File: src/rtl/ir_shuttle_seq.sv
// ir_shuttle_seq: drives motor enable/direction for a carriage shuttling over N_SENS IR beam sensors,
// with synchronised edge tracking, sensor-order faults, a per-step watchdog and a trip counter.
module ir_shuttle_seq #(
  parameter int N_SENS = 3,
  parameter int SYNC_STAGES = 2,
  parameter int TRIP_W = 4,
  parameter int TO_W = 20,
  parameter int TIMEOUT = 1000000,
  localparam int IDX_W = (N_SENS > 2) ? $clog2(N_SENS) : 1
) (
  input  logic              CLK,
  input  logic              RSTn,
  input  logic              start,
  input  logic              abort,
  input  logic [TRIP_W-1:0] trips_cfg,
  input  logic [N_SENS-1:0] ir,
  output logic              en,
  output logic              dir,
  output logic              busy,
  output logic              done,
  output logic              fault,
  output logic [1:0]        fault_code,
  output logic [TRIP_W-1:0] trip_cnt,
  output logic [IDX_W-1:0]  pos
);
  typedef enum logic [2:0] {IDLE, FW_FALL, FW_RISE, BW_FALL, BW_RISE, DONE, FAULT} state_t;
  localparam logic [IDX_W-1:0] K_LAST = IDX_W'(N_SENS - 1);
  logic [SYNC_STAGES-1:0][N_SENS-1:0] sync_q;
  logic [N_SENS-1:0] prev_q, lvl, fall, rise, exp_v, opp_v, beyond;
  state_t state_q, state_d;
  logic [IDX_W-1:0] k_q, k_d;
  logic [TRIP_W-1:0] trip_q, trip_d, goal_q, goal_d;
  logic [TO_W-1:0] wd_q, wd_d;
  logic [1:0] code_q, code_d;
  logic en_q, en_d, dir_q, dir_d, done_q, done_d, fault_q, fault_d;
  logic run, fwd, falling, hit, last, skip, order, tmo;
  assign lvl  = sync_q[SYNC_STAGES-1];
  assign fall = prev_q & ~lvl;
  assign rise = ~prev_q & lvl;
  always_ff @(posedge CLK or negedge RSTn) begin
    if (!RSTn) begin
      sync_q  <= '1;
      prev_q  <= '1;
      state_q <= IDLE;
      k_q     <= '0;
      trip_q  <= '0;
      goal_q  <= '0;
      wd_q    <= '0;
      code_q  <= '0;
      en_q    <= 1'b0;
      dir_q   <= 1'b1;
      done_q  <= 1'b0;
      fault_q <= 1'b0;
    end else begin
      sync_q  <= {sync_q[SYNC_STAGES-2:0], ir};
      prev_q  <= lvl;
      state_q <= state_d;
      k_q     <= k_d;
      trip_q  <= trip_d;
      goal_q  <= goal_d;
      wd_q    <= wd_d;
      code_q  <= code_d;
      en_q    <= en_d;
      dir_q   <= dir_d;
      done_q  <= done_d;
      fault_q <= fault_d;
    end
  end
  always_comb begin
    run     = state_q inside {FW_FALL, FW_RISE, BW_FALL, BW_RISE};
    fwd     = state_q == FW_FALL || state_q == FW_RISE;
    falling = state_q == FW_FALL || state_q == BW_FALL;
    exp_v   = falling ? fall : rise;
    opp_v   = falling ? rise : fall;
    for (int i = 0; i < N_SENS; i++) beyond[i] = fwd ? (i > int'(k_q)) : (i < int'(k_q));
    hit     = exp_v[k_q];
    skip    = |(exp_v & beyond);
    order   = |opp_v;
    tmo     = (TIMEOUT != 0) && wd_q == TO_W'(TIMEOUT - 1);
    last    = k_q == (fwd ? K_LAST : '0);
    state_d = state_q;
    k_d     = k_q;
    trip_d  = trip_q;
    goal_d  = goal_q;
    code_d  = code_q;
    wd_d    = run ? wd_q + 1'b1 : '0;
    if (!run) begin
      if (start) begin
        state_d = FW_FALL;
        k_d     = '0;
        trip_d  = '0;
        goal_d  = (trips_cfg == '0) ? TRIP_W'(1) : trips_cfg;
        code_d  = 2'd0;
        wd_d    = '0;
      end
    end else if (abort) begin
      state_d = IDLE;
    end else if (order || skip) begin
      state_d = FAULT;
      code_d  = order ? 2'd2 : 2'd1;
    end else if (tmo) begin
      state_d = FAULT;
      code_d  = 2'd3;
    end else if (hit) begin
      wd_d = '0;
      if (!last) begin
        k_d = fwd ? k_q + 1'b1 : k_q - 1'b1;
      end else begin
        // end of a sweep: the far end starts the backward pass, home ends the trip
        state_d = state_q == FW_FALL ? FW_RISE :
                  state_q == FW_RISE ? BW_FALL :
                  state_q == BW_FALL ? BW_RISE :
                  (TRIP_W'(trip_q + 1'b1) == goal_q) ? DONE : FW_FALL;
        k_d     = (state_q == FW_RISE || state_q == BW_FALL) ? K_LAST : '0;
        trip_d  = state_q == BW_RISE ? trip_q + 1'b1 : trip_q;
      end
    end
  end
  always_comb begin
    en_d    = state_d inside {FW_FALL, FW_RISE, BW_FALL, BW_RISE};
    dir_d   = !(state_d == BW_FALL || state_d == BW_RISE);
    done_d  = state_q == BW_RISE && state_d == DONE;
    fault_d = state_d == FAULT;
  end
  assign en         = en_q;
  assign busy       = en_q;
  assign dir        = dir_q;
  assign done       = done_q;
  assign fault      = fault_q;
  assign fault_code = code_q;
  assign trip_cnt   = trip_q;
  assign pos        = k_q;
endmodule

File: config.mk
export PLATFORM = ihp-sg13g2
export DESIGN_NAME = ir_shuttle_seq
export DESIGN_NICKNAME = d
export VERILOG_FILES = /design/src/rtl/ir_shuttle_seq.sv
export SDC_FILE = /design/constraint.sdc
export NUM_CORES = 1
export LEC_CHECK = 0
export CORE_MARGIN = 20
export CORE_UTILIZATION = 65
export DETAILED_ROUTE_END_ITERATION = 6
export DONT_BUFFER_PORTS = 1
export PLACE_DENSITY = 0.84
export SLEW_MARGIN = 20
export SYNTH_ARGS = -nofsm -noshare
export SYNTH_HDL_FRONTEND = slang
export SYNTH_SLANG_ARGS = --single-unit
File: constraint.sdc
create_clock -name CLK -period 3.1 [get_ports CLK]
set_input_delay 0.155 -clock CLK [delete_from_list [all_inputs] [get_ports CLK]]
set_output_delay 0.155 -clock CLK [all_outputs]
set_load 0.01 [all_outputs]
==> out/qor.txt, run 1 <==
Worst hold path class = input port to async pin
Reg2Reg Depth = 8
Top Ports = 24
Initial antenna violation count = 0
Syn nets = 322
Register bit count reported by yosys = 48
Vias in the first global route = 2182
Most frequent cell after synthesis = dfrbpq_1
DR vias = 2176
CTS Root Cell = buf_4
Clk slew on worst S/H paths = 0.04 ns
Post-route clock skew = 0.006756 ns
Area of the multi-input gates = 0.002377 sq mm
First drt pass iteration count = 4
Post-detailed-route count of antenna-violating nets = 0
# H-tree levels = 3
Total CTS buffers = 9
Synth unique cells = 36
RSZ-0062 raised after global routing = false
CP most frequent cell = o21ai_1
CP Launch Type = flip-flop
Worst EP arrival = 2.19 ns
Well Taps = 0
GRT Metal4 Usage = 0.003237
FP Rows = 22
FF-to-FF Start = state_q[0]$_DFF_PN0_
Routed WL per cell = 23.88 microns
Max-fanout violation count = 0
WP data required = 3.20 ns
Sequential area share after synthesis = 0.4741
Area contributors post-synth = dfrbpq_1 (47%), o21ai_1 (5.5%), nor2_1 (5.0%)
Clock Latency Late Sink = 0.22 ns
Post-layout minimum cycle time = 2.096 ns
Warning count from the yosys run = 1
Fillers = 323
Post-synthesis cell area = 0.004961 sq mm
Max-Slew Margin vs Limit = 0.8605
All-Layer GR Usage = 0.06792
Total die area = 0.01622 sq mm
GRT busiest layer = Metal2
Critical path's largest stage delay = 0.35 ns
Mean Syn Cell Area = 15.95 sq um
Starting Density = 0.6866
Post-synth top area cell = dfrbpq_1
Routed WL = 7.666 mm
Fmax = 0.4770 GHz
Mapped Cells = 311
PwrDens = 375.9 mW/mm^2
CTS tree = built
Worst setup EP type = flip-flop
Maximum VDD drop = 4649 uV
Worst Path Class, Setup = flip-flop to flip-flop
Post-synth top cells = dfrbpq_1 (48), nor2_1 (34), o21ai_1 (30)
Clock sinks = 48
Yosys top cell area share = 0.4741
Final setup fails = 0
Die height = 127.4 microns
Area delta synth->final = 2.378%
Worst-path maximum fanout = 8
# hold bufs at CTS = 3
Final HPWL DP = 5.743 mm
Port Buf Inserts = 0
Metal3 GRT Util = 0.1100
CTS resizes = 0
Vias per std cell = 6.779
FF+latch area = 0.002351 sq mm
Slew Limit Fails = 0
Leakage Power = 160.0 nW
Setup slack after layout = 1.004 ns
DRC violations left = 0
Core Area = 0.007225 sq mm
Period utilization = 0.6762
GPL Wtd Cong = 0.4865
Ys flop type = dfrbpq_1
CP max stage cell = o21ai_1
Ratio of cells with drive above 1 in the final layout = 0.04984
Clock Path Buffers = 2
Cell breakdown of the critical path = buf_1 -> xor2_1 -> a221oi_1 -> nor3_1 -> nand3b_1 -> o21ai_1 -> or2_1 -> o21ai_1
Hold Fails Final Rpt = 0
Status = finished, final reports clean
Setup bufs post-CTS = 0
Grt total ovfl = 0
Ant diodes = 0
Die Width = 127.4 microns
Global-route wire length before repair = 12.66 mm
R2R Path End = wd_q[14]$_DFF_PN0_
Maximum number of pins on one net before global-route repair = 49
Number of DRC markers in iteration 0 = 152
Pre-CTS setup slack = 1.057 ns
Slew @ Worst Pin = 0.3497 ns
GR Layer Usage Metal2 = 0.1657
R2R Setup Slk = 1.00 ns
Sum of negative setup slack = 0 ns
Max-cap violations = 0
Fin nets = 334
power by group:
| part | total (W) | switching (W) | internal (W) |
|---|---|---|---|
| Combinational | 0.000609 | 0.000375 | 0.000235 |
| Sequential | 0.00107 | 0.0000774 | 0.000990 |
| Clock | 0.000233 | 0.000126 | 0.000107 |
| Total | 0.00191 | 0.000578 | 0.00133 |
how the worst max path moves through the flow:
stage | depth (start not counted) | endpoint | start | slack [ns]
6_report | 8 | wd_q[14]$_DFF_PN0_ | state_q[0]$_DFF_PN0_ | 1.00
5_1_grt | 8 | wd_q[6]$_DFF_PN0_ | state_q[0]$_DFF_PN0_ | 0.82
4_1_cts | 8 | wd_q[9]$_DFF_PN0_ | state_q[0]$_DFF_PN0_ | 1.05
3_5_place_dp | 8 | wd_q[6]$_DFF_PN0_ | state_q[0]$_DFF_PN0_ | 1.06
3_3_place_gp | 8 | wd_q[1]$_DFF_PN0_ | state_q[0]$_DFF_PN0_ | 1.10
2_1_floorplan | 9 | busy$_DFF_PN0_ | state_q[0]$_DFF_PN0_ | 1.54
cell families (layout without fill, tap and decap cells):
logic type,Yosys count,after routing,share of synthesized area
flip-flops,48,48,0.4741
AND/OR/NAND/NOR,141,141,0.2590
multiplexers,6,6,0.02597
XOR/XNOR,27,27,0.07901
AO/OA/AOI/OAI,59,59,0.1152
buffers and inverters,30,40,0.04682
state kept, by name, indices dropped and copies added, names as in the netlist:
name and cells:
done 1, fault 1, dir 1, sync_q 3, fault_code 2, trip_cnt 4
goal_q 4, state_q 3, lvl 3, prev_q 3, wd_q 20, busy 1
pos 2
layout make-up:
cell class	instances	share of cell area
Multi-Input combinational cell	233	0.4680
Timing Repair Buffer	13	0.02394
Clock buffer	9	0.02572
Inverter	18	0.01929
Sequential cell	48	0.4630
metal layers:
| metal | vias to the layer above | routed length, microns | part of all wire |
|---|---|---|---|
| Metal5 | - | 0 | 0 |
| Metal4 | 0 | 287 | 0.037 |
| Metal3 | 54 | 3572 | 0.47 |
| Metal2 | 998 | 3806 | 0.50 |
| Metal1 | 1124 | - | - |
through the flow:
stage / hold slack (ns) / total power [W] / util / cell area, sq um / instances
6_report: 0.03347 / 0.001909 / 0.7029 / 5079 / 321
5_1_grt: 0.02657 / 0.002017 / 0.7029 / 5079 / 321
4_1_cts: 0.04033 / 0.001911 / 0.7029 / 5079 / 321
3_5_place_dp: 0.1842 / 0.001676 / 0.6781 / 4899 / 309
3_3_place_gp: 0.1847 / 0.001659 / 0.6781 / 4899 / 309
2_1_floorplan: 0.1836 / 0.001571 / - / 4961 / 311
placed cells by master, fill, tap and decap left out, drive strengths merged, types with 3 or more instances in the layout:
cell type / count
dfrbpq: 48
nor2: 35
o21ai: 30
nand2: 29
buf: 19
inv: 18
a21oi: 18
xnor2: 14
xor2: 13
nor3: 12
nor2b: 11
nand3: 9
nor4: 9
and2: 8
or2: 6
a22oi: 6
mux2: 5
nand3b: 5
nand2b: 5
a221oi: 4
and4: 3
and3: 3
nand4: 3
dlygate4sd3: 3
worst max-delay path, delay by kind of cell (launching register included):
kind | cells | cell delay, ns
compound gates | 3 | 0.63
simple gates | 3 | 0.62
flops | 1 | 0.27
xor+xnor | 1 | 0.24
buf+inv | 1 | 0.21
(Power assumes the default switching activity.)
==> run 2, diff against run 1 <==
--- a/config.mk
+++ b/config.mk
@@ -5,11 +5,12 @@
 export SDC_FILE = /design/constraint.sdc
 export NUM_CORES = 1
 export LEC_CHECK = 0
+export ABC_AREA = 1
 export CORE_MARGIN = 20
-export CORE_UTILIZATION = 65
+export CORE_UTILIZATION = 61
 export DETAILED_ROUTE_END_ITERATION = 6
 export DONT_BUFFER_PORTS = 1
-export PLACE_DENSITY = 0.84
+export PLACE_DENSITY = 0.8
 export SLEW_MARGIN = 20
 export SYNTH_ARGS = -nofsm -noshare
 export SYNTH_HDL_FRONTEND = slang
==> constraint.sdc (replaced) <==
create_clock -name CLK -period 2.1 [get_ports CLK]
set_input_delay 0.105 -clock CLK [delete_from_list [all_inputs] [get_ports CLK]]
set_output_delay 0.105 -clock CLK [all_outputs]
set_load 0.01 [all_outputs]
==> run 2 against run 1 <==
  * Count of clock-buffer cells in the layout is the same
  * Clock power up 49%
  * Global-route usage shrank 0.33 points
  * Synthesized area down 12%
  * Final area is 5.8% lower
  * Total power increased by 41%
  * Sequential share of layout area grew 2.9 points
  * Final cell count increased by 2.5%
  * Setup slack lost 0.95 ns
  * Critical endpoint is now trip_cnt[0]$_DFFE_PN0P_
==> out/qor.txt, run 2 <==
Global-route wire length before repair = 11.52 mm
Post-route clock skew = 0.006992 ns
Die Width = 124.8 microns
GPL Wtd Cong = 0.4917
CP max stage cell = nand4_1
Ratio of cells with drive above 1 in the final layout = 0.06991
Clock Path Buffers = 2
Setup slack after layout = 0.05827 ns
Final setup fails = 0
Metal3 GRT Util = 0.1020
Grt total ovfl = 0
Area delta synth->final = 9.234%
Worst Hold Depth = 1
Post-route cell area = 0.004786 sq mm
Reg2Reg Depth = 13
DR vias = 2048
Largest register by flop count = wd_q
Register bit count reported by yosys = 48
FP Rows = 21
Xor and xnor area share after synthesis = 0.02650
Worst EP arrival = 2.14 ns
Period utilization = 0.9723
Maximum number of pins on one net before global-route repair = 25
Mapped Cells = 294
Switching Power = 0.0007903 W
Worst-path maximum fanout = 4
Total power = 0.002690 W
Worst setup EP type = flip-flop
Total CTS buffers = 9
Total die area = 0.01556 sq mm
Metal4 wire length = 198 microns
Core Area = 0.006706 sq mm
Area contributors post-synth = dfrbpq_1 (54%), nor2_1 (7.1%), nand2_1 (6.8%)
Seq pwr share = 0.584
Cell breakdown of the critical path = nand2_2 -> nor3_2 -> nand4_1 -> nor3_2 -> nand4_1 -> nor3_2 -> nand4_1 -> a21oi_2 -> nand3_1 -> nand3_1 -> buf_4 -> nand2_1 -> nand2_1
First drt pass iteration count = 4
Clock sinks = 48
Slew @ Worst Pin = 0.3554 ns
Routed WL per cell = 22.38 microns
Fmax = 0.4898 GHz
Final HPWL DP = 5.095 mm
Int Power = 0.001900 W
DRC violations left = 0
Area after DPL = 0.004411 sq mm
CTS tree = built
Worst Path Class, Setup = flip-flop to flip-flop
Port Buf Inserts = 0
Post-synth top area cell = dfrbpq_1
Fin nets = 342
Hold wc startpoint = trips_cfg[1]
WP data required = 2.20 ns
GRT busiest layer = Metal2
Clk slew on worst S/H paths = 0.04 ns
Max-Slew Margin vs Limit = 0.8583
Die height = 124.8 microns
Worst hold path class = input port to flip-flop
Max-fanout violation count = 0
Leakage Power = 142.4 nW
Vias in the first global route = 1975
CP Launch Type = flip-flop
Status = finished, final reports clean
R2R Path End = trip_cnt[0]$_DFFE_PN0P_
Clock group share of total power = 0.129
Post-synthesis cell area = 0.004382 sq mm
# H-tree levels = 3
Pre-CTS setup slack = 0.03145 ns
Post-layout minimum cycle time = 2.042 ns
Ys flop type = dfrbpq_1
Combinational power share = 0.287
Post-detailed-route count of antenna-violating nets = 0
Fin cells = 329
Metal3 routed WL = 3.282 mm
Well Taps = 0
FF-to-FF Start = wd_q[0]$_DFF_PN0_
Delay-heaviest family, CP = simple AND/OR/NAND/NOR gates
Fillers = 323
Mux contribution to synthesized area = 0.008282
GRT Metal4 Usage = 0
Area of the multi-input gates = 0.001758 sq mm
Switch share = 0.2938
Number of DRC markers in iteration 0 = 72
CP bufs+invs = 1
Max-cap violations = 0
Compound-Gate Fraction of Synth Area = 0.07576
Sequential area share after synthesis = 0.5367
Top Ports = 24
Maximum VDD drop = 4755 uV
Vias per std cell = 6.225
Leading cell types in the layout, fill and taps excluded = inv_1 (49), dfrbpq_1 (46), nor2_1 (43)
Hold Fails Final Rpt = 0
Routed WL = 7.362 mm
CTS Root Cell = buf_4
Starting Density = 0.6534
Synth unique cells = 23
Yosys top cell area share = 0.5367
Total routed wire length on the Metal2 layer = 3.881 mm
Syn nets = 305
Largest register FFs = 20
Clock Latency Late Sink = 0.23 ns
Ant diodes = 0
Commonest non-fill, non-tap cell in the layout = inv_1
Largest family of logic cells by synthesized area = simple AND/OR/NAND/NOR gates
Simple-Gate Fraction of Synth Area = 0.2886
Finished Core Util = 0.7137
Critical path's largest stage delay = 0.21 ns
FF+latch area = 0.002355 sq mm
PwrDens = 562.0 mW/mm^2
R2R Setup Slk = 0.06 ns
Most frequent cell after synthesis = inv_1
Warning count from the yosys run = 1
Hold EP = goal_q[1]$_DFFE_PN0P_
Placed insts = 298
Mean Syn Cell Area = 14.90 sq um
GR Layer Usage Metal2 = 0.1641
Slew Limit Fails = 0
Post-synth top cells = inv_1 (49), dfrbpq_1 (48), nor2_1 (43)
All-Layer GR Usage = 0.06459
Initial antenna violation count = 0
[run 2: changes by cell type in the layout (fill, tap and decap cells not counted), sizes merged, moves of 9 or more]
| cell | delta |
|---|---|
| a21oi | -13 |
| buf | +11 |
| inv | +31 |
| nand2 | +16 |
| xnor2 | -10 |
| xor2 | -9 |
[run 2: cell families after synthesis]
kind of cell	after synthesis
buf+inv	51
simple gates	150
flops	48
mux	2
compound gates	35
xor+xnor	8
[run 2: area by class of cell]
class | instances | area share
Timing Repair Buffer | 28 | 0.05762
Sequential cell | 48 | 0.4920
Multi-Input combinational cell | 195 | 0.3673
Inverter | 49 | 0.05572
Clock buffer | 9 | 0.02729
[run 2: worst max path at each step]
stage / endpoint / cells past startpoint / from
after CTS: trip_cnt[2]$_DFFE_PN0P_ / 13 / wd_q[0]$_DFF_PN0_
after global routing: trip_cnt[1]$_DFFE_PN0P_ / 13 / wd_q[1]$_DFF_PN0_
after floorplan: trip_cnt[0]$_DFFE_PN0P_ / 13 / wd_q[0]$_DFF_PN0_
after detailed placement: trip_cnt[2]$_DFFE_PN0P_ / 13 / wd_q[0]$_DFF_PN0_
after global placement: trip_cnt[1]$_DFFE_PN0P_ / 13 / wd_q[0]$_DFF_PN0_
final: trip_cnt[0]$_DFFE_PN0P_ / 13 / wd_q[0]$_DFF_PN0_
[run 2: timing repair]
action,in CTS,in global routing
resized for setup,0,5
hold buffers,7,0
setup buffers,0,9
endpoints found under the setup margin,0,6
hold endpoints to repair,28,0
[run 2: layer usage]
metal | vias up | part of all wire
Metal5 | - | 0
Metal4 | 0 | 0.027
Metal3 | 43 | 0.45
Metal2 | 938 | 0.53
Metal1 | 1067 | -
[run 2: through the flow]
| stage | hold WS (ns) | setup TNS (ns) |
|---|---|---|
| floorplan | 0.1558 | 0 |
| global placement | 0.1565 | 0 |
| detailed placement | 0.1570 | 0 |
| CTS | 0.01933 | 0 |
| global route | 0.006693 | -0.2227 |
| finish | 0.02377 | 0 |
[run 2: power by group through the flow]
stage,clock (W),combinational (W),sequential [W]
6_report,0.000347,0.000772,0.00157
5_1_grt,0.000385,0.000863,0.00158
4_1_cts,0.000353,0.000730,0.00157
3_5_place_dp,0,0.000705,0.00158
3_3_place_gp,0,0.000691,0.00158
2_1_floorplan,0,0.000560,0.00155
